This run uses the ASAP7 PDK with modified .lib files. The gates' delay, capacitance and power values were changed, so the results differ from those of the original ASAP7. The other PDK files (.lef, .gds, wire RC) are unchanged.

File: config.mk
export PLATFORM = asap7
export DESIGN_NAME = operand_loader8_flat
export DESIGN_NICKNAME = d
export VERILOG_FILES = /design/src/rtl/operand_loader_pkg.sv /design/src/rtl/operand_loader8_if.sv /design/src/rtl/operand_loader8_shift_reg_w.sv /design/src/rtl/operand_loader8.sv /design/src/flat_wrapper.sv
export SDC_FILE = /design/constraint.sdc
export NUM_CORES = 1
export LEC_CHECK = 0
export ABC_AREA = 1
export BC_NLDM_LIB_FILES = /design/modified/asap7sc7p5t_AO_RVT_FF_nldm_211120.lib /design/modified/asap7sc7p5t_INVBUF_RVT_FF_nldm_220122.lib /design/modified/asap7sc7p5t_OA_RVT_FF_nldm_211120.lib /design/modified/asap7sc7p5t_SIMPLE_RVT_FF_nldm_211120.lib /design/modified/asap7sc7p5t_SEQ_RVT_FF_nldm_220123.lib
export BUFFER_PORTS_ARGS = -buffer_cell BUFx2_ASAP7_75t_R
export CORE_MARGIN = 1.2
export CORE_UTILIZATION = 25
export CORNER = BC
export CTS_CLUSTER_SIZE = 30
export DETAILED_ROUTE_END_ITERATION = 10
export GPL_ROUTABILITY_DRIVEN = 0
export PLACE_DENSITY = 0.5
export SLEW_MARGIN = 15
export SYNTH_ARGS = -nofsm -noshare
export SYNTH_HDL_FRONTEND = slang
export SYNTH_SLANG_ARGS = --single-unit
File: constraint.sdc
# times in ps, capacitances in fF
create_clock -name clk -period 200 [get_ports clk]
set_clock_uncertainty 15 [all_clocks]
set_input_delay 20 -clock clk [delete_from_list [all_inputs] [get_ports clk]]
set_output_delay 20 -clock clk [all_outputs]
set_load 3 [all_outputs]
File: src/rtl/operand_loader_pkg.sv
// -----------------------------------------------------------------------------
// operand_loader_pkg
// Shared definitions for the serial operand loader that feeds the 8-bit AND
// stage: default widths, the FSM state encoding, and a small helper that
// sizes the per-operand bit counter.
// -----------------------------------------------------------------------------
package operand_loader_pkg;

    localparam int DEFAULT_WIDTH = 8;
    localparam int DEFAULT_CNT_W = 8;

    localparam logic [1:0] ST_LOAD_A = 2'd0;
    localparam logic [1:0] ST_LOAD_B = 2'd1;
    localparam logic [1:0] ST_HOLD   = 2'd2;

    typedef enum logic [1:0] {
        S_LOAD_A = ST_LOAD_A,
        S_LOAD_B = ST_LOAD_B,
        S_HOLD   = ST_HOLD
    } state_e;

    // Bits needed to count 0..n-1; never less than one bit.
    function automatic int cnt_bits(input int n);
        return (n > 1) ? $clog2(n) : 1;
    endfunction

endpackage

File: src/rtl/operand_loader8_if.sv
// -----------------------------------------------------------------------------
// operand_loader8_if
// Bundles the serial input handshake and the operand output handshake of the
// loader.
//   master : the loader (drives din_ready, op_a, op_b, op_valid, busy,
//            xfer_count; receives din, din_valid, abort, op_ready)
//   slave  : the environment on the other side (serial source + consumer)
// -----------------------------------------------------------------------------
interface operand_loader8_if
    import operand_loader_pkg::*;
#(
    parameter int WIDTH = DEFAULT_WIDTH,
    parameter int CNT_W = DEFAULT_CNT_W
) ();

    logic             din;
    logic             din_valid;
    logic             din_ready;
    logic             abort;
    logic [WIDTH-1:0] op_a;
    logic [WIDTH-1:0] op_b;
    logic             op_valid;
    logic             op_ready;
    logic             busy;
    logic [CNT_W-1:0] xfer_count;

    modport master (
        input  din, din_valid, abort, op_ready,
        output din_ready, op_a, op_b, op_valid, busy, xfer_count
    );

    modport slave (
        output din, din_valid, abort, op_ready,
        input  din_ready, op_a, op_b, op_valid, busy, xfer_count
    );

endinterface

File: src/rtl/operand_loader8_shift_reg_w.sv
// -----------------------------------------------------------------------------
// shift_reg_w
// WIDTH-bit serial-in shift register with enable and synchronous active-low
// reset. MSB_FIRST=1 shifts toward the MSB (new bit enters bit 0), so after
// WIDTH shifts the first bit sits in bit WIDTH-1. MSB_FIRST=0 shifts toward
// the LSB (new bit enters bit WIDTH-1), leaving the first bit in bit 0.
//   clk, rst_n : clock, synchronous active-low reset (clears to zero)
//   en_i       : shift one position this cycle
//   bit_i      : serial bit shifted in
//   q_o        : parallel contents
// -----------------------------------------------------------------------------
module shift_reg_w
    import operand_loader_pkg::*;
#(
    parameter int WIDTH     = DEFAULT_WIDTH,
    parameter bit MSB_FIRST = 1'b1
) (
    input  logic             clk,
    input  logic             rst_n,
    input  logic             en_i,
    input  logic             bit_i,
    output logic [WIDTH-1:0] q_o
);

    logic [WIDTH-1:0] q_q;
    logic [WIDTH-1:0] q_d;

    // Each bit either keeps its value or takes its neighbour on the side the
    // stream comes in from; the end bit on that side takes the serial input.
    for (genvar gi = 0; gi < WIDTH; gi++) begin : g_bit
        if (MSB_FIRST) begin : g_msb
            if (gi == 0) begin : g_in
                assign q_d[gi] = en_i ? bit_i : q_q[gi];
            end else begin : g_mid
                assign q_d[gi] = en_i ? q_q[gi-1] : q_q[gi];
            end
        end else begin : g_lsb
            if (gi == WIDTH-1) begin : g_in
                assign q_d[gi] = en_i ? bit_i : q_q[gi];
            end else begin : g_mid
                assign q_d[gi] = en_i ? q_q[gi+1] : q_q[gi];
            end
        end
    end

    always_ff @(posedge clk) begin
        if (!rst_n) begin
            q_q <= '0;
        end else begin
            q_q <= q_d;
        end
    end

    assign q_o = q_q;

endmodule

File: src/rtl/operand_loader8.sv
// -----------------------------------------------------------------------------
// operand_loader8
// Deserialises a 1-bit stream into operand A then operand B, presents the pair
// to the AND stage with a valid/ready handshake, and counts completed
// transfers.
//   clk, rst_n      : clock, synchronous active-low reset
//   bus (master)    : din/din_valid/din_ready serial input, abort,
//                     op_a/op_b/op_valid/op_ready operand output,
//                     busy (partial frame) and xfer_count (handshakes mod 2^CNT_W)
// -----------------------------------------------------------------------------
module operand_loader8
    import operand_loader_pkg::*;
#(
    parameter int WIDTH     = DEFAULT_WIDTH,
    parameter bit MSB_FIRST = 1'b1,
    parameter int CNT_W     = DEFAULT_CNT_W
) (
    input  logic               clk,
    input  logic               rst_n,
    operand_loader8_if.master  bus
);

    localparam int             BCW      = cnt_bits(WIDTH);
    localparam logic [BCW-1:0] BIT_LAST = BCW'(WIDTH - 1);

    state_e           state_q, state_d;
    logic [BCW-1:0]   bit_cnt_q, bit_cnt_d;
    logic [CNT_W-1:0] xfer_q, xfer_d;
    logic             shift_a, shift_b;
    logic             accept;
    logic [WIDTH-1:0] op_a_w, op_b_w;

    assign bus.din_ready = (state_q != S_HOLD);
    assign accept        = bus.din_valid & bus.din_ready;

    always_comb begin
        state_d   = state_q;
        bit_cnt_d = bit_cnt_q;
        xfer_d    = xfer_q;
        shift_a   = 1'b0;
        shift_b   = 1'b0;

        if (bus.abort) begin
            // A consumer that sampled the pair on this edge still counts,
            // even though the loader discards everything else.
            if (state_q == S_HOLD && bus.op_ready) begin
                xfer_d = xfer_q + CNT_W'(1);
            end
            state_d   = S_LOAD_A;
            bit_cnt_d = '0;
        end else begin
            case (state_q)
                S_LOAD_A: begin
                    if (accept) begin
                        shift_a = 1'b1;
                        if (bit_cnt_q == BIT_LAST) begin
                            bit_cnt_d = '0;
                            state_d   = S_LOAD_B;
                        end else begin
                            bit_cnt_d = bit_cnt_q + BCW'(1);
                        end
                    end
                end
                S_LOAD_B: begin
                    if (accept) begin
                        shift_b = 1'b1;
                        if (bit_cnt_q == BIT_LAST) begin
                            bit_cnt_d = '0;
                            state_d   = S_HOLD;
                        end else begin
                            bit_cnt_d = bit_cnt_q + BCW'(1);
                        end
                    end
                end
                S_HOLD: begin
                    if (bus.op_ready) begin
                        xfer_d  = xfer_q + CNT_W'(1);
                        state_d = S_LOAD_A;
                    end
                end
                default: begin
                    state_d   = S_LOAD_A;
                    bit_cnt_d = '0;
                end
            endcase
        end
    end

    always_ff @(posedge clk) begin
        if (!rst_n) begin
            state_q   <= S_LOAD_A;
            bit_cnt_q <= '0;
            xfer_q    <= '0;
        end else begin
            state_q   <= state_d;
            bit_cnt_q <= bit_cnt_d;
            xfer_q    <= xfer_d;
        end
    end

    shift_reg_w #(
        .WIDTH     (WIDTH),
        .MSB_FIRST (MSB_FIRST)
    ) u_shift_a (
        .clk   (clk),
        .rst_n (rst_n),
        .en_i  (shift_a),
        .bit_i (bus.din),
        .q_o   (op_a_w)
    );

    shift_reg_w #(
        .WIDTH     (WIDTH),
        .MSB_FIRST (MSB_FIRST)
    ) u_shift_b (
        .clk   (clk),
        .rst_n (rst_n),
        .en_i  (shift_b),
        .bit_i (bus.din),
        .q_o   (op_b_w)
    );

    // op_valid is exactly "in HOLD"; state is registered, so this is clean.
    assign bus.op_valid   = (state_q == S_HOLD);
    assign bus.busy       = (state_q == S_LOAD_B) ||
                            (state_q == S_LOAD_A && bit_cnt_q != '0);
    assign bus.op_a       = op_a_w;
    assign bus.op_b       = op_b_w;
    assign bus.xfer_count = xfer_q;

endmodule

File: src/flat_wrapper.sv
// flat-port wrapper written by rule: the top's interface ports become plain ports
module operand_loader8_flat import operand_loader_pkg::*;
#(
    parameter int WIDTH     = DEFAULT_WIDTH,
    parameter bit MSB_FIRST = 1'b1,
    parameter int CNT_W     = DEFAULT_CNT_W
)
  (clk, rst_n, bus_din, bus_din_valid, bus_abort, bus_op_ready, bus_din_ready, bus_op_a, bus_op_b, bus_op_valid, bus_busy, bus_xfer_count);
  operand_loader8_if #(.WIDTH(WIDTH), .CNT_W(CNT_W)) bus_i ();
  input  logic clk;
  input  logic rst_n;
  input wire logic [$bits(bus_i.din)-1:0] bus_din;
  input wire logic [$bits(bus_i.din_valid)-1:0] bus_din_valid;
  input wire logic [$bits(bus_i.abort)-1:0] bus_abort;
  input wire logic [$bits(bus_i.op_ready)-1:0] bus_op_ready;
  output wire logic [$bits(bus_i.din_ready)-1:0] bus_din_ready;
  output wire logic [$bits(bus_i.op_a)-1:0] bus_op_a;
  output wire logic [$bits(bus_i.op_b)-1:0] bus_op_b;
  output wire logic [$bits(bus_i.op_valid)-1:0] bus_op_valid;
  output wire logic [$bits(bus_i.busy)-1:0] bus_busy;
  output wire logic [$bits(bus_i.xfer_count)-1:0] bus_xfer_count;
  assign bus_i.din = bus_din;
  assign bus_i.din_valid = bus_din_valid;
  assign bus_i.abort = bus_abort;
  assign bus_i.op_ready = bus_op_ready;
  assign bus_din_ready = bus_i.din_ready;
  assign bus_op_a = bus_i.op_a;
  assign bus_op_b = bus_i.op_b;
  assign bus_op_valid = bus_i.op_valid;
  assign bus_busy = bus_i.busy;
  assign bus_xfer_count = bus_i.xfer_count;
  operand_loader8 #(.WIDTH(WIDTH), .MSB_FIRST(MSB_FIRST), .CNT_W(CNT_W)) u_core (.clk(clk), .rst_n(rst_n), .bus(bus_i));
endmodule
File: asap7_excerpts/config.mk
# Excerpt of asap7/config.mk
# A value set with ?= is a default, which the design's own settings replace.
export DONT_USE_CELLS          = *x1p*_ASAP7* *xp*_ASAP7*
export DONT_USE_CELLS          += SDF* ICG*
export MIN_ROUTING_LAYER       ?= M2
export MIN_CLK_ROUTING_LAYER   ?= M4
export MAX_ROUTING_LAYER       ?= M7
File: asap7_excerpts/tech.lef
# Excerpt of asap7/lef/asap7_tech_1x_201209.lef
LAYER M1
  TYPE ROUTING ;
  DIRECTION VERTICAL ;
  PITCH 0.036 ;
  WIDTH 0.018 ;
END M1
LAYER M2
  TYPE ROUTING ;
  DIRECTION HORIZONTAL ;
  WIDTH 0.018 ;
  PITCH 0.045 0.036 ;
END M2
LAYER M3
  TYPE ROUTING ;
  DIRECTION VERTICAL ;
  PITCH 0.036 ;
  WIDTH 0.018 ;
END M3
LAYER M4
  TYPE ROUTING ;
  DIRECTION HORIZONTAL ;
  PITCH 0.048 ;
  WIDTH 0.024 ;
END M4
LAYER M5
  TYPE ROUTING ;
  DIRECTION VERTICAL ;
  PITCH 0.048 ;
  WIDTH 0.024 ;
END M5
LAYER M6
  TYPE ROUTING ;
  DIRECTION HORIZONTAL ;
  PITCH 0.064 ;
  WIDTH 0.032 ;
END M6
LAYER M7
  TYPE ROUTING ;
  DIRECTION VERTICAL ;
  PITCH 0.064 ;
  WIDTH 0.032 ;
  TYPE ROUTING ;
  DIRECTION VERTICAL ;
END M7
# Excerpt of asap7/lef/asap7sc7p5t_28_R_1x_220121a.lef
SITE asap7sc7p5t
  CLASS CORE ;
  SIZE 0.054 BY 0.270 ;
END asap7sc7p5t
File: asap7_excerpts/setRC.tcl
# Excerpt of asap7/setRC.tcl
# Resistance in kohm and capacitance in fF, per um of wire. Final timing uses extracted values instead.
set_layer_rc -layer M2 -resistance 4.62311E-02 -capacitance 1.84542E-01
set_layer_rc -layer M3 -resistance 3.63251E-02 -capacitance 1.53955E-01
set_layer_rc -layer M4 -resistance 2.03083E-02 -capacitance 1.89434E-01
set_layer_rc -layer M5 -resistance 1.93005E-02 -capacitance 1.71593E-01
set_layer_rc -layer M6 -resistance 1.18619E-02 -capacitance 1.76146E-01
set_layer_rc -layer M7 -resistance 1.25311E-02 -capacitance 1.47030E-01
set_wire_rc -signal -resistance 3.23151E-02 -capacitance 1.73323E-01
set_wire_rc -clock -resistance 5.13971E-02 -capacitance 1.44549E-01
File: asap7_excerpts/modified/cells.lib
/* modified .lib: these are not the original PDK's values */
/* Excerpt of the modified library that the flow read. Cells: for some kinds of gate, the type with
   the most instances after synthesis (run 1). It also covers part of the worst setup path after
   layout (run 1). Delay tables are given for some arcs of that path, cut to the rows and columns
   near its slews and loads. The other tables are samples, cut to their first index points. All
   files have the units and conditions of the first. Other cells, attributes and tables are omitted.
   */
/* /design/modified/asap7sc7p5t_AO_RVT_FF_nldm_211120.lib (modified) */
library (asap7sc7p5t_AO_RVT_FF_nldm_211120) {
  delay_model : table_lookup;
  capacitive_load_unit (1,ff);
  leakage_power_unit : "1pW";
  time_unit : "1ps";
  voltage_unit : "1V";
  nom_voltage : 0.77;
  lu_table_template (delay_template_7x7_x1) {
    variable_1 : input_net_transition;
    variable_2 : total_output_net_capacitance;
  }
  power_lut_template (power_template_7x7_x1) {
    variable_1 : input_transition_time;
    variable_2 : total_output_net_capacitance;
  }
  cell (AOI21x1_ASAP7_75t_R) {
    area : 0.11664;
    leakage_power () {
      value : 149.466;
    }
    pin (Y) {
      direction : output;
      function : "(!A1 * !B) + (!A2 * !B)";
      timing () {
        related_pin : "A1";
        timing_sense : negative_unate;
        timing_type : combinational;
        cell_rise (delay_template_7x7_x1) {
          index_1 ("5, 10, 20");
          index_2 ("0.72, 1.44");
          values ( \
            "8.89555, 11.403", \
            "10.2366, 12.7875", \
            "12.0919, 15.0994" \
          );
        }
      }
      internal_power () {
        related_pin : "B";
        when : "(!A1 * !A2)";
        rise_power (power_template_7x7_x1) {
          index_1 ("5, 10, 20");
          index_2 ("0.36, 0.72");
          values ( \
            "0.305312, 0.309807", \
            "0.300174, 0.302668", \
            "0.304164, 0.305056" \
          );
        }
      }
    }
    pin (A1) {
      direction : input;
      capacitance : 1.05382;
      rise_capacitance : 1.03979;
      fall_capacitance : 1.05382;
    }
    pin (A2) {
      direction : input;
      capacitance : 0.926304;
      rise_capacitance : 0.925514;
      fall_capacitance : 0.926304;
    }
    pin (B) {
      direction : input;
      capacitance : 1.05538;
      rise_capacitance : 1.05538;
      fall_capacitance : 1.05326;
    }
  }
}
/* /design/modified/asap7sc7p5t_INVBUF_RVT_FF_nldm_220122.lib (modified) */
library (asap7sc7p5t_INVBUF_RVT_FF_nldm_211120) {
  lu_table_template (delay_template_7x7_x1) {
    variable_1 : input_net_transition;
    variable_2 : total_output_net_capacitance;
  }
  cell (BUFx2_ASAP7_75t_R) {
    area : 0.0729;
    leakage_power () {
      value : 198.311;
    }
    pin (Y) {
      direction : output;
      function : "A";
    }
    pin (A) {
      direction : input;
      capacitance : 0.559731;
      rise_capacitance : 0.559731;
      fall_capacitance : 0.559405;
    }
  }
  cell (BUFx6f_ASAP7_75t_R) {
    area : 0.1458;
    pin (Y) {
      direction : output;
      function : "A";
      timing () {
        related_pin : "A";
        timing_sense : positive_unate;
        timing_type : combinational;
        cell_fall (delay_template_7x7_x1) {
          index_1 ("20, 40, 80");
          index_2 ("2.88, 5.76");
          values ( \
            "27.2914, 30.0206", \
            "34.6188, 37.4994", \
            "44.8969, 48.0293" \
          );
        }
      }
    }
    pin (A) {
      direction : input;
      capacitance : 1.29317;
      rise_capacitance : 1.29317;
      fall_capacitance : 1.28973;
    }
  }
  cell (INVx1_ASAP7_75t_R) {
    area : 0.04374;
    leakage_power () {
      value : 70.7772;
    }
    pin (Y) {
      direction : output;
      function : "!A";
      timing () {
        related_pin : "A";
        timing_sense : negative_unate;
        timing_type : combinational;
        cell_rise (delay_template_7x7_x1) {
          index_1 ("5, 10");
          index_2 ("0.72, 1.44, 2.88");
          values ( \
            "6.8984, 9.52142, 14.6577", \
            "8.86151, 11.755, 16.8682" \
          );
        }
      }
    }
    pin (A) {
      direction : input;
      capacitance : 0.635856;
      rise_capacitance : 0.635821;
      fall_capacitance : 0.635856;
    }
  }
}
/* /design/modified/asap7sc7p5t_OA_RVT_FF_nldm_211120.lib (modified) */
library (asap7sc7p5t_OA_RVT_FF_nldm_211120) {
  lu_table_template (delay_template_7x7_x1) {
    variable_1 : input_net_transition;
    variable_2 : total_output_net_capacitance;
  }
  cell (OA21x2_ASAP7_75t_R) {
    area : 0.10206;
    leakage_power () {
      value : 157.463;
    }
    pin (Y) {
      direction : output;
      function : "(A1 * B) + (A2 * B)";
      timing () {
        related_pin : "A1";
        timing_sense : positive_unate;
        timing_type : combinational;
        cell_rise (delay_template_7x7_x1) {
          index_1 ("5, 10");
          index_2 ("1.44, 2.88");
          values ( \
            "21.9343, 25.4833", \
            "23.9839, 27.5337" \
          );
        }
      }
    }
    pin (A1) {
      direction : input;
      capacitance : 0.575072;
      rise_capacitance : 0.567412;
      fall_capacitance : 0.575072;
    }
    pin (A2) {
      direction : input;
      capacitance : 0.603096;
      rise_capacitance : 0.603096;
      fall_capacitance : 0.603032;
    }
    pin (B) {
      direction : input;
      capacitance : 0.591779;
      rise_capacitance : 0.591779;
      fall_capacitance : 0.585204;
    }
  }
}
/* /design/modified/asap7sc7p5t_SIMPLE_RVT_FF_nldm_211120.lib (modified) */
library (asap7sc7p5t_SIMPLE_RVT_FF_nldm_250407) {
  lu_table_template (delay_template_7x7) {
    variable_1 : input_net_transition;
    variable_2 : total_output_net_capacitance;
  }
  power_lut_template (power_template_7x7) {
    variable_1 : input_transition_time;
    variable_2 : total_output_net_capacitance;
  }
  cell (AND2x2_ASAP7_75t_R) {
    area : 0.08748;
    cell_leakage_power : 118.806;
    leakage_power () {
      value : 118.806;
    }
    pin (Y) {
      direction : output;
      function : "(A * B)";
    }
    pin (A) {
      direction : input;
      capacitance : 0.429801;
      rise_capacitance : 0.429801;
      fall_capacitance : 0.421219;
    }
    pin (B) {
      direction : input;
      capacitance : 0.438528;
      rise_capacitance : 0.437866;
      fall_capacitance : 0.438528;
    }
  }
  cell (AND2x4_ASAP7_75t_R) {
    area : 0.1458;
    pin (Y) {
      direction : output;
      function : "(A * B)";
      timing () {
        related_pin : "B";
        timing_sense : positive_unate;
        timing_type : combinational;
        cell_fall (delay_template_7x7) {
          index_1 ("5, 10, 20");
          index_2 ("2.88, 5.76, 11.52");
          values ( \
            "14.4825, 16.881, 20.9828", \
            "16.2638, 18.6584, 22.7669", \
            "19.6401, 22.0344, 26.1616" \
          );
        }
      }
    }
    pin (A) {
      direction : input;
      capacitance : 0.8575;
      rise_capacitance : 0.8575;
      fall_capacitance : 0.840317;
    }
    pin (B) {
      direction : input;
      capacitance : 0.826348;
      rise_capacitance : 0.824881;
      fall_capacitance : 0.826348;
    }
  }
  cell (NAND2x1_ASAP7_75t_R) {
    area : 0.08748;
    cell_leakage_power : 187.669;
    leakage_power () {
      value : 187.669;
    }
    pin (Y) {
      direction : output;
      function : "(!A) + (!B)";
      timing () {
        related_pin : "A";
        timing_sense : negative_unate;
        timing_type : combinational;
        cell_rise (delay_template_7x7) {
          index_1 ("5, 10, 20");
          index_2 ("0.72, 1.44, 2.88");
          values ( \
            "12.3304, 15.5139, 21.7024", \
            "14.9364, 18.139, 24.3696", \
            "19.5479, 23.3585, 29.8348" \
          );
        }
      }
    }
    pin (A) {
      direction : input;
      capacitance : 1.02503;
      rise_capacitance : 1.02503;
      fall_capacitance : 0.993044;
    }
    pin (B) {
      direction : input;
      capacitance : 1.02652;
      rise_capacitance : 1.02499;
      fall_capacitance : 1.02652;
    }
  }
  cell (NOR2x1_ASAP7_75t_R) {
    area : 0.08748;
    cell_leakage_power : 77.0665;
    leakage_power () {
      value : 77.0665;
    }
    pin (Y) {
      direction : output;
      function : "(!A * !B)";
      timing () {
        related_pin : "A";
        timing_sense : negative_unate;
        timing_type : combinational;
        cell_rise (delay_template_7x7) {
          index_1 ("5, 10, 20");
          index_2 ("0.72, 1.44");
          values ( \
            "7.68816, 9.82867", \
            "9.06912, 11.278", \
            "10.8482, 13.4818" \
          );
        }
      }
      internal_power () {
        related_pin : "B";
        rise_power (power_template_7x7) {
          index_1 ("5, 10, 20");
          index_2 ("0.72, 1.44, 2.88");
          values ( \
            "0.804232, 0.822818, 0.837766", \
            "0.783568, 0.798981, 0.819294", \
            "0.779917, 0.787737, 0.800691" \
          );
        }
      }
    }
    pin (A) {
      direction : input;
      capacitance : 1.10033;
      rise_capacitance : 1.06328;
      fall_capacitance : 1.10033;
    }
    pin (B) {
      direction : input;
      capacitance : 1.11523;
      rise_capacitance : 1.11523;
      fall_capacitance : 1.11325;
    }
  }
  cell (OR2x2_ASAP7_75t_R) {
    area : 0.08748;
    cell_leakage_power : 183.694;
    leakage_power () {
      value : 183.694;
    }
    pin (Y) {
      direction : output;
      function : "(A) + (B)";
      timing () {
        related_pin : "A";
        timing_sense : positive_unate;
        timing_type : combinational;
        cell_rise (delay_template_7x7) {
          index_1 ("5, 10");
          index_2 ("1.44, 2.88");
          values ( \
            "20.4257, 23.7938", \
            "22.6575, 26.0168" \
          );
        }
      }
    }
    pin (A) {
      direction : input;
      capacitance : 0.568378;
      rise_capacitance : 0.555896;
      fall_capacitance : 0.568378;
    }
    pin (B) {
      direction : input;
      capacitance : 0.566322;
      rise_capacitance : 0.566322;
      fall_capacitance : 0.565756;
    }
  }
}
/* /design/modified/asap7sc7p5t_SEQ_RVT_FF_nldm_220123.lib (modified) */
library (asap7sc7p5t_SEQ_RVT_FF_nldm_220123) {
  lu_table_template (delay_template_7x7) {
    variable_1 : input_net_transition;
    variable_2 : total_output_net_capacitance;
  }
  power_lut_template (passive_power_template_7x1) {
    variable_1 : input_transition_time;
  }
  cell (DFFHQNx1_ASAP7_75t_R) {
    area : 0.2916;
    leakage_power () {
      value : 260.708;
    }
    pin (QN) {
      direction : output;
      function : "IQN";
    }
    pin (CLK) {
      direction : input;
      capacitance : 0.579431;
      rise_capacitance : 0.574368;
      fall_capacitance : 0.579431;
      internal_power () {
        when : "(!D * !QN)";
        fall_power (passive_power_template_7x1) {
          index_1 ("5, 10");
          values ( \
            "1.05111, 1.04263" \
          );
        }
      }
    }
    pin (D) {
      direction : input;
      capacitance : 0.689698;
      rise_capacitance : 0.689698;
      fall_capacitance : 0.687374;
    }
    ff (IQN,IQNN) {
      clocked_on : "CLK";
      next_state : "!D";
    }
  }
  cell (DFFHQNx2_ASAP7_75t_R) {
    area : 0.30618;
    pin (QN) {
      direction : output;
      function : "IQN";
      timing () {
        related_pin : "CLK";
        timing_sense : non_unate;
        timing_type : rising_edge;
        cell_fall (delay_template_7x7) {
          index_1 ("20, 40");
          index_2 ("5.76, 11.52");
          values ( \
            "70.6843, 83.3148", \
            "75.7771, 88.4055" \
          );
        }
      }
    }
    pin (CLK) {
      direction : input;
      capacitance : 0.579374;
      rise_capacitance : 0.574331;
      fall_capacitance : 0.579374;
    }
    pin (D) {
      direction : input;
      capacitance : 0.689924;
      rise_capacitance : 0.689924;
      fall_capacitance : 0.68757;
    }
    ff (IQN,IQNN) {
      clocked_on : "CLK";
      next_state : "!D";
    }
  }
}
Results with the modified .lib:
* The excerpt's cells in the synthesized netlist (run 1)
** Cells by type
- INVx1 :: count 32, area of all instances 1.400 sq um
- DFFHQNx1 :: count 29, area of all instances 8.456 sq um
- NOR2x1 :: count 22, area of all instances 1.925 sq um
- AOI21x1 :: count 19, area of all instances 2.216 sq um
- AND2x2 :: count 8, area of all instances 0.700 sq um
- OA21x2 :: count 2, area of all instances 0.204 sq um
- NAND2x1 :: count 2, area of all instances 0.175 sq um
- OR2x2 :: count 2, area of all instances 0.175 sq um
- BUFx2 :: count 2, area of all instances 0.146 sq um
- BUFx6f :: count 1, area of all instances 0.146 sq um
- types not in the excerpt (9) :: count 41, area of all instances 4.972 sq um
- total :: count 160, area of all instances 20.514 sq um

* Cell delays on the worst setup path of the routed design (run 1)
Loads are pin plus wire capacitance. Wire resistance can move a delay away from a plain table lookup.
** Start of the path
- Path type :: reg-to-output
- Clock arrival at the launching flip-flop :: 63.7 ps
** Arc by arc
- DFFHQNx2 :: arc CLK to QN, edges rise to fall, input wire delay 0.0 ps, input slew 35.4 ps, fanout 4, load capacitance 5.83 fF, arc delay 74.5 ps, output arrival 138.2 ps
- BUFx6f :: arc A to Y, edges fall to fall, input wire delay 0.6 ps, input slew 37.8 ps, fanout 2, load capacitance 1.61 fF, arc delay 32.5 ps, output arrival 171.3 ps
- AND2x4 :: arc B to Y, edges fall to fall, input wire delay 0.1 ps, input slew 9.9 ps, fanout 1, load capacitance 1.28 fF, arc delay 14.9 ps, output arrival 186.3 ps
- AOI21x1 :: arc A1 to Y, edges fall to rise, input wire delay 0.2 ps, input slew 6.0 ps, fanout 1, load capacitance 0.78 fF, arc delay 9.4 ps, output arrival 195.8 ps
- BUFx3 :: arc A to Y, edges rise to rise, input wire delay 0.1 ps, input slew 14.0 ps, fanout 1, load capacitance 3.17 fF, arc delay 26.7 ps, output arrival 222.6 ps
** At the end point
- Arrival time :: 223.0 ps
- Required time :: 165.0 ps
- Path slack :: -58.0 ps

Results with the modified .lib:
==> results by group, run 1 <==
Run status
  • Status: finished with violations
  • Failing checks: setup timing

Power and ir drop
  • Clock share of power: 27.2%
  • Pleak: 49.22 nW
  • Sequential share of power: 59.1%
  • Power density of the placed cells: 16,770 mW/mm²
  • Sw Share: 20.46%
  • Psw: 0.1121 mW
  • Pwr Total: 0.5477 mW
  • Comb pwr share: 13.7%
  • Int Pwr: 0.4356 mW
  • Maximum vdd drop: 3.675 mV

Setup path
  • Crit path max fanout: 4
  • Reg2Reg Setup Slack: -44 ps
  • CP Capture Type: primary output
  • Crit path kind: flop to primary output
  • Crit path from: u_core.state_q[0]$_SDFFE_PP0P_
  • Required @ worst endpoint: 165 ps
  • Worst Setup Start Kind: flop
  • RR Startpoint: u_core.state_q[1]$_SDFFE_PP0P_
  • Crit path DAT: 223 ps

Global routing
  • Tot GR Track Use: 3.715%
  • First-pass GRT wire length: 645 µm
  • Vias in the first global route: 1,575
  • GRT overflow: 0
  • Largest net degree at the start of global routing: 11

Hold path
  • Hold Path Class: input port to flop
  • Min-delay src: bus_din_valid

Logic synthesis
  • Synth warnings: 1
  • Seq/Total Area, Yosys: 41.22%
  • Most common cell in the synthesized netlist: INVx1
  • Asr flop ratio synth: 0%
  • Syn Area/Cell: 0.1282 µm²
  • Synth cell count leaders: INVx1, DFFHQNx1, NOR2x1
  • Area fraction of the dominant cell type after synthesis: 41.22%
  • Area leader, netlist: DFFHQNx1
  • Post-synthesis register bit count: 29
  • Mapped cell area: 20.51 µm²
  • Synth top area cells: DFFHQNx1, AOI21x1, NOR2x1
  • Syn_nets: 166
  • Syn Inst Count: 160
  • Top FF cell, synth: DFFHQNx1
  • Netlist cell types: 19

Placement
  • I/O Buffers: 32
  • Pre-CTS WS: -8.035 ps
  • Cells after DPL: 260
  • DP Wirelength: 276.8 µm
  • Placed instance area: 25.12 µm²

CTS
  • Worst skew pair latency: 64 ps
  • H-tree levels: 2
  • CTS Buf Count: 5
  • Root buf cell: BUFx2
  • Total clock sinks: 29
  • Clock transition at the registers of the reported paths: 35 ps
  • CTS tree: done
  • Clock Path Buffers: 2

Route
  • WL M3: 195 µm
  • Via/cell ratio: 4.916
  • Wire length on M4: 29 µm
  • Drt wl/cell: 1.246 µm
  • DR iter-0 viols: 21
  • DRC viols: 0
  • Wl on M2: 163 µm
  • First drt pass iteration count: 3
  • Total number of vias: 1,578
  • WL final: 400 µm
  • DRT antenna net count: 0

Final layout
  • Fin cells: 321
  • ANT cells: 0
  • Net count, final: 263
  • Layout cell share with drive strength beyond 1: 55.64%
  • Fill count: 422
  • Area Growth Syn to Fin: 59.20%
  • Final instance area: 32.66 µm²

Floorplanning
  • I/O Pins: 33
  • Die ar.: 131.3 µm²
  • Initial Utilization: 26.49%
  • Die span in y: 11.46 µm
  • Die width: 11.46 µm
  • Core area: 77.45 µm²
  • Standard-cell rows: 32

Timing
  • Slew headroom: 86.74%
  • Slew Viols, Final: 0
  • Setup_tns: -1011 ps
  • Final Hold Viols: 0
  • Tcrit/Tclk final: 129.0%
  • PnR worst setup slack: -57.98 ps
  • RSZ-0062 raised after global routing: true
  • Fmax achieved: 3.876 GHz
  • Tmin final: 258.0 ps
  • Final setup vio count: 33
  • Slew @ Worst Pin: 42.42 ps

Job
  • Max-Cap Viols: 0
cell usage in the layout (no fill, tap or decap), types with 4 or more instances in the layout:
master / Yosys / layout
NOR2x2: 1 / 4
NOR2x1: 22 / 19
BUFx3: 0 / 56
BUFx6f: 1 / 23
AND2x4: 0 / 4
AND3x1: 6 / 6
AOI21x1: 19 / 19
INVx1: 32 / 14
AOI211x1: 10 / 10
NOR3x1: 5 / 4
INVx2: 4 / 20
BUFx2: 2 / 19
AND2x2: 8 / 5
DFFHQNx1: 29 / 27
AO21x1: 12 / 12
layout make-up:
class                      instances  area, µm²  area share [%]
multi-input combinational         92      10.56           32.32
timing repair buffer              93      9.273           28.39
sequential                        29      8.486           25.98
inverter                          36      1.954           5.982
tap                               64      1.866           5.714
clock buffer                       6     0.4666           1.429
clock inverter                     1    0.05832          0.1786
worst paths after layout:
check / end / cells past startpoint
setup / recovery: bus_busy / 4
hold / removal: u_core.bit_cnt_q[0]$_SDFFE_PP0P_ / 5
hold reg to reg: u_core.u_shift_b.q_o[3]$_SDFFE_PN0P_ / 1
setup reg to reg: u_core.u_shift_a.q_o[7]$_SDFFE_PN0P_ / 6
cell families after synthesis:
family | after synthesis | synth area share, %
and+or+nand+nor | 48 | 22.67
AOI/OAI and AO/OA | 43 | 25.44
buffers and inverters | 40 | 10.66
DFF | 29 | 41.22
sequential cells by signal, indices dropped and copies added, names as in the netlist:
signal,count
u_core.bit_cnt_q,3
u_core.bus.xfer_count,8
u_core.state_q,2
u_core.u_shift_a.q_o,8
u_core.u_shift_b.q_o,8
critical path: stages, from the launching register on:
cell and delay (ps):
DFFHQNx2 75, BUFx6f 33, AND2x4 15, AOI21x1 9, BUFx3 27
power by group through the flow:
stage          clock network [mW]  logic (mW)  registers [mW]
6_report                    0.149      0.0751           0.324
5_1_grt                     0.158      0.0784           0.324
4_1_cts                     0.152      0.0659           0.324
3_5_place_dp                    0      0.0475           0.335
3_3_place_gp                    0      0.0476           0.335
2_1_floorplan                   0      0.0365           0.335
stage by stage:
| stage | utilization, % | hold WS (ps) |
|---|---|---|
| 3_5_place_dp | 32.44 | 25.86 |
| 6_report | 42.17 | 0.3230 |
| 4_1_cts | 39.12 | 0.3054 |
| 3_3_place_gp | 32.44 | 25.67 |
| 2_1_floorplan | - | 3.431 |
| 5_1_grt | 42.17 | 0.5362 |
routing by layer:
metal	global-route usage [%]	vias up	part of all wire, %
M7	0	-	0
M2	8.055	811	41
M6	0	0	0
M5	1.112	0	2.8
M3	6.997	47	49
M4	2.002	20	7.2
M1	-	700	-
timing repair:
action                                  in CTS  in global routing
resized for setup                           63                 34
setup buffers                               29                 14
pin swaps                                    3                  6
endpoints found under the hold margin       17                  1
gates cloned                                 1                  1
hold buffers                                 8                  1
endpoints found under the setup margin      46                 55
No activity file was read; power rests on OpenSTA's default activity.
==> run 2: changes to the inputs <==
--- a/config.mk
+++ b/config.mk
@@ -15,6 +15,7 @@
 export DETAILED_ROUTE_END_ITERATION = 10
 export GPL_ROUTABILITY_DRIVEN = 0
 export PLACE_DENSITY = 0.5
+export SETUP_SLACK_MARGIN = 20.0
 export SLEW_MARGIN = 15
 export SYNTH_ARGS = -nofsm -noshare
 export SYNTH_HDL_FRONTEND = slang
Results with the modified .lib:
==> results by group, run 2 (same netlist as run 1, synthesis figures left out) <==
Route
  • Total number of vias: 1,668
  • Top layer in use: M5
  • Wl on M2: 166 µm
  • DR iter-0 viols: 17
  • DRT antenna net count: 0
  • WL M3: 220 µm
  • DRC viols: 0
  • First drt pass iteration count: 2
  • WL final: 432 µm
  • Drt wl/cell: 1.321 µm
  • Wire length on M4: 32 µm
  • Via/cell ratio: 5.101

Global routing
  • First-pass GRT wire length: 715 µm
  • Largest net degree at the start of global routing: 20
  • Vias in the first global route: 1,653
  • GRT overflow: 0
  • Tot GR Track Use: 4.087%

Timing
  • Final Hold Viols: 0
  • RSZ-0062 raised after global routing: true
  • PnR worst setup slack: -53.22 ps
  • Fmax achieved: 3.949 GHz
  • Slew Viols, Final: 0
  • Setup_tns: -837.4 ps
  • Tmin final: 253.2 ps
  • Slew headroom: 86.19%
  • Slew @ Worst Pin: 44.20 ps
  • Final setup vio count: 32
  • Tcrit/Tclk final: 126.6%

Placement
  • Cells after DPL: 259
  • I/O Buffers: 32
  • DP Wirelength: 276.9 µm

Job
  • Max-Cap Viols: 0

Floorplanning
  • Die span in y: 11.46 µm
  • Standard-cell rows: 32
  • I/O Pins: 33
  • Core area: 77.45 µm²
  • Initial Utilization: 26.49%
  • Die width: 11.46 µm
  • Die ar.: 131.3 µm²

Setup path
  • R2R cell count: 7
  • Crit path from: u_core.state_q[0]$_SDFFE_PP0P_
  • Crit path kind: flop to primary output
  • Worst Setup Start Kind: flop
  • R2r endpoint: u_core.u_shift_b.q_o[0]$_SDFFE_PN0P_
  • CP Capture Type: primary output
  • Reg2Reg Setup Slack: -32 ps
  • RR Startpoint: u_core.state_q[1]$_SDFFE_PP0P_
  • Required @ worst endpoint: 165 ps
  • Crit path DAT: 218 ps
  • Crit path max fanout: 3

CTS
  • Worst skew pair latency: 63 ps
  • Clock Path Buffers: 2
  • H-tree levels: 2
  • CTS tree: done
  • CTS Buf Count: 5
  • Clock transition at the registers of the reported paths: 35 ps
  • Root buf cell: BUFx2
  • Total clock sinks: 29

Run status
  • Failing checks: setup timing
  • Status: finished with violations

Final layout
  • Net count, final: 268
  • Layout cell share with drive strength beyond 1: 56.65%
  • Core Util, Final: 43.05%
  • ANT cells: 0
  • Commonest non-fill, non-tap cells in the layout: BUFx3, DFFHQNx1, BUFx6f
  • Commonest non-fill, non-tap cell in the layout: BUFx3
  • Area Growth Syn to Fin: 62.55%
  • Fin cells: 327

Hold path
  • Min-delay src: bus_abort
  • Cells on Worst Hold Path: 4
  • Hold Path Class: input port to flop
  • Hold Path Sink: u_core.bit_cnt_q[1]$_SDFFE_PP0P_

Power and ir drop
  • Maximum vdd drop: 3.913 mV
  • Pleak: 50.67 nW
  • Power density of the placed cells: 17,510 mW/mm²
==> run 2: worst max path at each step <==
| stage | end | cells past startpoint |
|---|---|---|
| floorplan | u_core.u_shift_a.q_o[6]$_SDFFE_PN0P_ | 5 |
| global placement | u_core.u_shift_b.q_o[1]$_SDFFE_PN0P_ | 5 |
| detailed placement | u_core.u_shift_b.q_o[1]$_SDFFE_PN0P_ | 5 |
| CTS | bus_busy | 4 |
| global route | bus_busy | 4 |
| finish | bus_busy | 4 |
==> run 2: repair_timing <==
item / in CTS / in global routing
resized for setup: 85 / 11
cloned: 1 / 1
hold buffers: 9 / 0
setup endpoints to repair: 55 / 56
setup buffers: 42 / 7
pin swaps: 4 / 9
endpoints found under the hold margin: 12 / 0
==> run 2: critical path, cell delays in order (launching register included) <==
cell	delay (ps)
DFFHQNx2	72
BUFx6f	32
AND2x4	15
AOI21x1	10
BUFx3	27
==> run 2: power breakdown <==
group / switching, mW / internal [mW]
Combinational: 0.0304 / 0.0501
Clock: 0.0779 / 0.102
Sequential: 0.00317 / 0.320
==> run 2: cell type report <==
type / instances / area, µm²
Multi-Input combinational cell: 92 / 10.61
Sequential cell: 29 / 8.486
Fill cell: 420 / 44.10
Tap cell: 64 / 1.866
Timing Repair Buffer: 98 / 9.769
Clock buffer: 8 / 0.6707
Inverter: 36 / 1.939
==> run 2: metrics by stage <==
step / hold WS (ps) / instance area, µm² / setup WS [ps] / power [mW]
floorplan: 3.431 / 20.83 / -5.378 / 0.3714
global placement: 27.11 / 25.21 / -5.034 / 0.3827
detailed placement: 26.80 / 25.21 / -6.671 / 0.3825
CTS: 3.575 / 32.21 / -56.37 / 0.5841
global route: 4.310 / 33.34 / -62.30 / 0.5979
finish: 5.001 / 33.34 / -53.22 / 0.5839
==> run 2: layer usage <==
layer,track usage (%),vias to the layer above
M1,-,711
M2,8.109,876
M3,8.419,62
M4,2.122,19
M5,1.204,0
M6,0,0
M7,0,-
==> run 3: changes to the inputs <==
--- a/config.mk
+++ b/config.mk
@@ -14,7 +14,7 @@
 export CTS_CLUSTER_SIZE = 30
 export DETAILED_ROUTE_END_ITERATION = 10
 export GPL_ROUTABILITY_DRIVEN = 0
-export PLACE_DENSITY = 0.5
+export PLACE_DENSITY = 0.48
 export SETUP_SLACK_MARGIN = 20.0
 export SLEW_MARGIN = 15
 export SYNTH_ARGS = -nofsm -noshare
==> constraint.sdc (replaced) <==
# times in ps, capacitances in fF
create_clock -name clk -period 253 [get_ports clk]
set_clock_uncertainty 15 [all_clocks]
set_input_delay 25.3 -clock clk [delete_from_list [all_inputs] [get_ports clk]]
set_output_delay 25.3 -clock clk [all_outputs]
set_load 3 [all_outputs]
Results with the modified .lib:
==> results by group, run 3 (same netlist as run 1, synthesis figures left out) <==
Setup path
  • Most frequent CP cell: BUFx3
  • CP top delay family: flip-flops
  • Slowest stage delay, CP: 62 ps
  • Worst-path cell chain: BUFx3, AND2x4, AOI21x1, BUFx3
  • CP Capture Type: primary output
  • Worst Setup Start Kind: flop
  • Crit path max fanout: 3
  • Crit path from: u_core.state_q[0]$_SDFFE_PP0P_
  • Crit path kind: flop to primary output
  • Buf+Inv Stages, Crit Path: 2
  • RR Startpoint: u_core.state_q[1]$_SDFFE_PP0P_
  • Worst path slowest cell: DFFHQNx1
  • Crit path DAT: 217 ps
  • Required @ worst endpoint: 213 ps

Power and ir drop
  • Clock share of power: 28.1%
  • Pwr Total: 0.4106 mW
  • Int Pwr: 0.3199 mW
  • Comb pwr share: 9.6%
  • Psw: 0.09070 mW
  • Power density of the placed cells: 15,440 mW/mm²
  • Pleak: 29.26 nW
  • Sequential share of power: 62.2%
  • Maximum vdd drop: 2.290 mV
  • Sw Share: 22.09%

Floorplanning
  • Standard-cell rows: 32
  • I/O Pins: 33
  • Die ar.: 131.3 µm²
  • Core area: 77.45 µm²
  • Die span in y: 11.46 µm
  • Initial Utilization: 26.49%
  • Die width: 11.46 µm

Global routing
  • Largest net degree at the start of global routing: 21
  • M2 Use GR: 8.251%
  • GRT overflow: 0
  • First-pass GRT wire length: 607 µm
  • GR Layer Usage M3: 6.194%
  • M4 Usage GRT: 1.823%
  • Vias in the first global route: 1,360
  • GRT Max-Usage Layer: M2
  • Tot GR Track Use: 3.580%

CTS
  • Total clock sinks: 29
  • Worst skew pair latency: 66 ps
  • Clock Path Buffers: 2
  • Clock transition at the registers of the reported paths: 39 ps
  • CTS tree: done
  • CTS Buf Count: 5
  • H-tree levels: 2
  • Root buf cell: BUFx2

Run status
  • Status: finished with violations
  • Failing checks: setup timing

Final layout
  • Commonest non-fill, non-tap cells in the layout: BUFx2, INVx1, DFFHQNx1
  • ANT cells: 0
  • Fin cells: 276
  • Fill count: 408
  • Area Growth Syn to Fin: 29.64%
  • Layout cell share with drive strength beyond 1: 36.32%
  • Footprint of the multi-input gates: 10.18 µm²
  • Commonest non-fill, non-tap cell in the layout: BUFx2
  • Net count, final: 217
  • Storage cell area: 8.471 µm²

Timing
  • Slew headroom: 61.47%
  • Slew @ Worst Pin: 123.3 ps
  • PnR worst setup slack: -3.929 ps
  • Hold slack: 4.640 ps
  • Final setup vio count: 1
  • Setup_tns: -3.929 ps
  • Final Hold Viols: 0
  • Tcrit/Tclk final: 101.6%
  • Tmin final: 256.9 ps
  • Slew Viols, Final: 0
  • Fmax achieved: 3.892 GHz
  • RSZ-0062 raised after global routing: true

Route
  • Total number of vias: 1,395
  • DRC viols: 0
  • WL final: 363 µm
  • Via/cell ratio: 5.054
  • First drt pass iteration count: 2
  • DRT antenna net count: 0
  • Drt wl/cell: 1.315 µm
  • DR iter-0 viols: 43

Job
  • Max-Cap Viols: 0

Placement
  • DP Wirelength: 273.1 µm
  • Cells after DPL: 254
  • Pre-CTS WS: 32.35 ps
  • I/O Buffers: 32

Hold path
  • Hold Path Class: input port to flop
  • Min-delay src: bus_op_ready
[run 3: changes by cell type in the layout (fill, tap and decap cells not counted)]
cell and change:
INVx1 +15, DFFHQNx2 -1, INVx4 -1, BUFx6f -21, NAND2x2 -1, BUFx2 +22, INVx2 -11, NOR2x2 -4
NAND2x1 +1, AND2x4 -1, DFFHQNx1 +1, NOR2x1 +4, BUFx4 -3, BUFx3 -51
[run 3: path summary, 6_finish.rpt]
check,slack (ps),end,cells after the start
worst max-delay path,-4,bus_busy,4
worst min register to register,34,u_core.u_shift_b.q_o[7]$_SDFFE_PN0P_,1
worst max register to register,5,u_core.u_shift_a.q_o[0]$_SDFFE_PN0P_,4
worst min-delay path,5,u_core.bus.xfer_count[1]$_SDFFE_PN0P_,4
[run 3: metrics by stage]
step	utilization, %	cell area [µm²]
finish	34.34	26.59
global route	34.34	26.59
CTS	33.77	26.16
detailed placement	31.49	24.39
global placement	31.49	24.39
floorplan	-	20.51
[run 3: final cells by class]
| class | count | share of cell area, % |
|---|---|---|
| Tap cell | 64 | 7.018 |
| Inverter | 36 | 6.305 |
| Multi-Input combinational cell | 91 | 38.27 |
| Sequential cell | 29 | 31.85 |
| Clock buffer | 5 | 1.371 |
| Timing Repair Buffer | 48 | 14.47 |
| Clock inverter | 3 | 0.7127 |
[run 3: power by group through the flow]
| stage | combinational (mW) | clock (mW) | sequential, mW |
|---|---|---|---|
| after CTS | 0.0394 | 0.119 | 0.256 |
| after global placement | 0.0362 | 0 | 0.265 |
| after floorplan | 0.0287 | 0 | 0.265 |
| after global routing | 0.0418 | 0.126 | 0.256 |
| after detailed placement | 0.0359 | 0 | 0.265 |
| final | 0.0395 | 0.116 | 0.256 |
[run 3: what timing repair did]
item                                    in CTS  in global routing
endpoints found under the hold margin       11                  1
resized for setup                           11                  5
hold buffers                                 7                  1
cloned                                       0                  0
endpoints found under the setup margin       4                 22
setup buffers                                5                  1
pin swaps                                    1                  0
[run 3: layer usage]
layer	up-vias	wire length (µm)
M3	53	159
M1	608	-
M5	0	13
M4	20	28
M2	714	162
M7	-	0
M6	0	0
[run 3: worst register-to-register path: cells and delay by family, from the launching register on]
kind                   cells  stage delay [ps]
AND/OR/NAND/NOR            2               94
flip-flops                 1               71
buffers and inverters      1               36
AO/OA/AOI/OAI              1               17
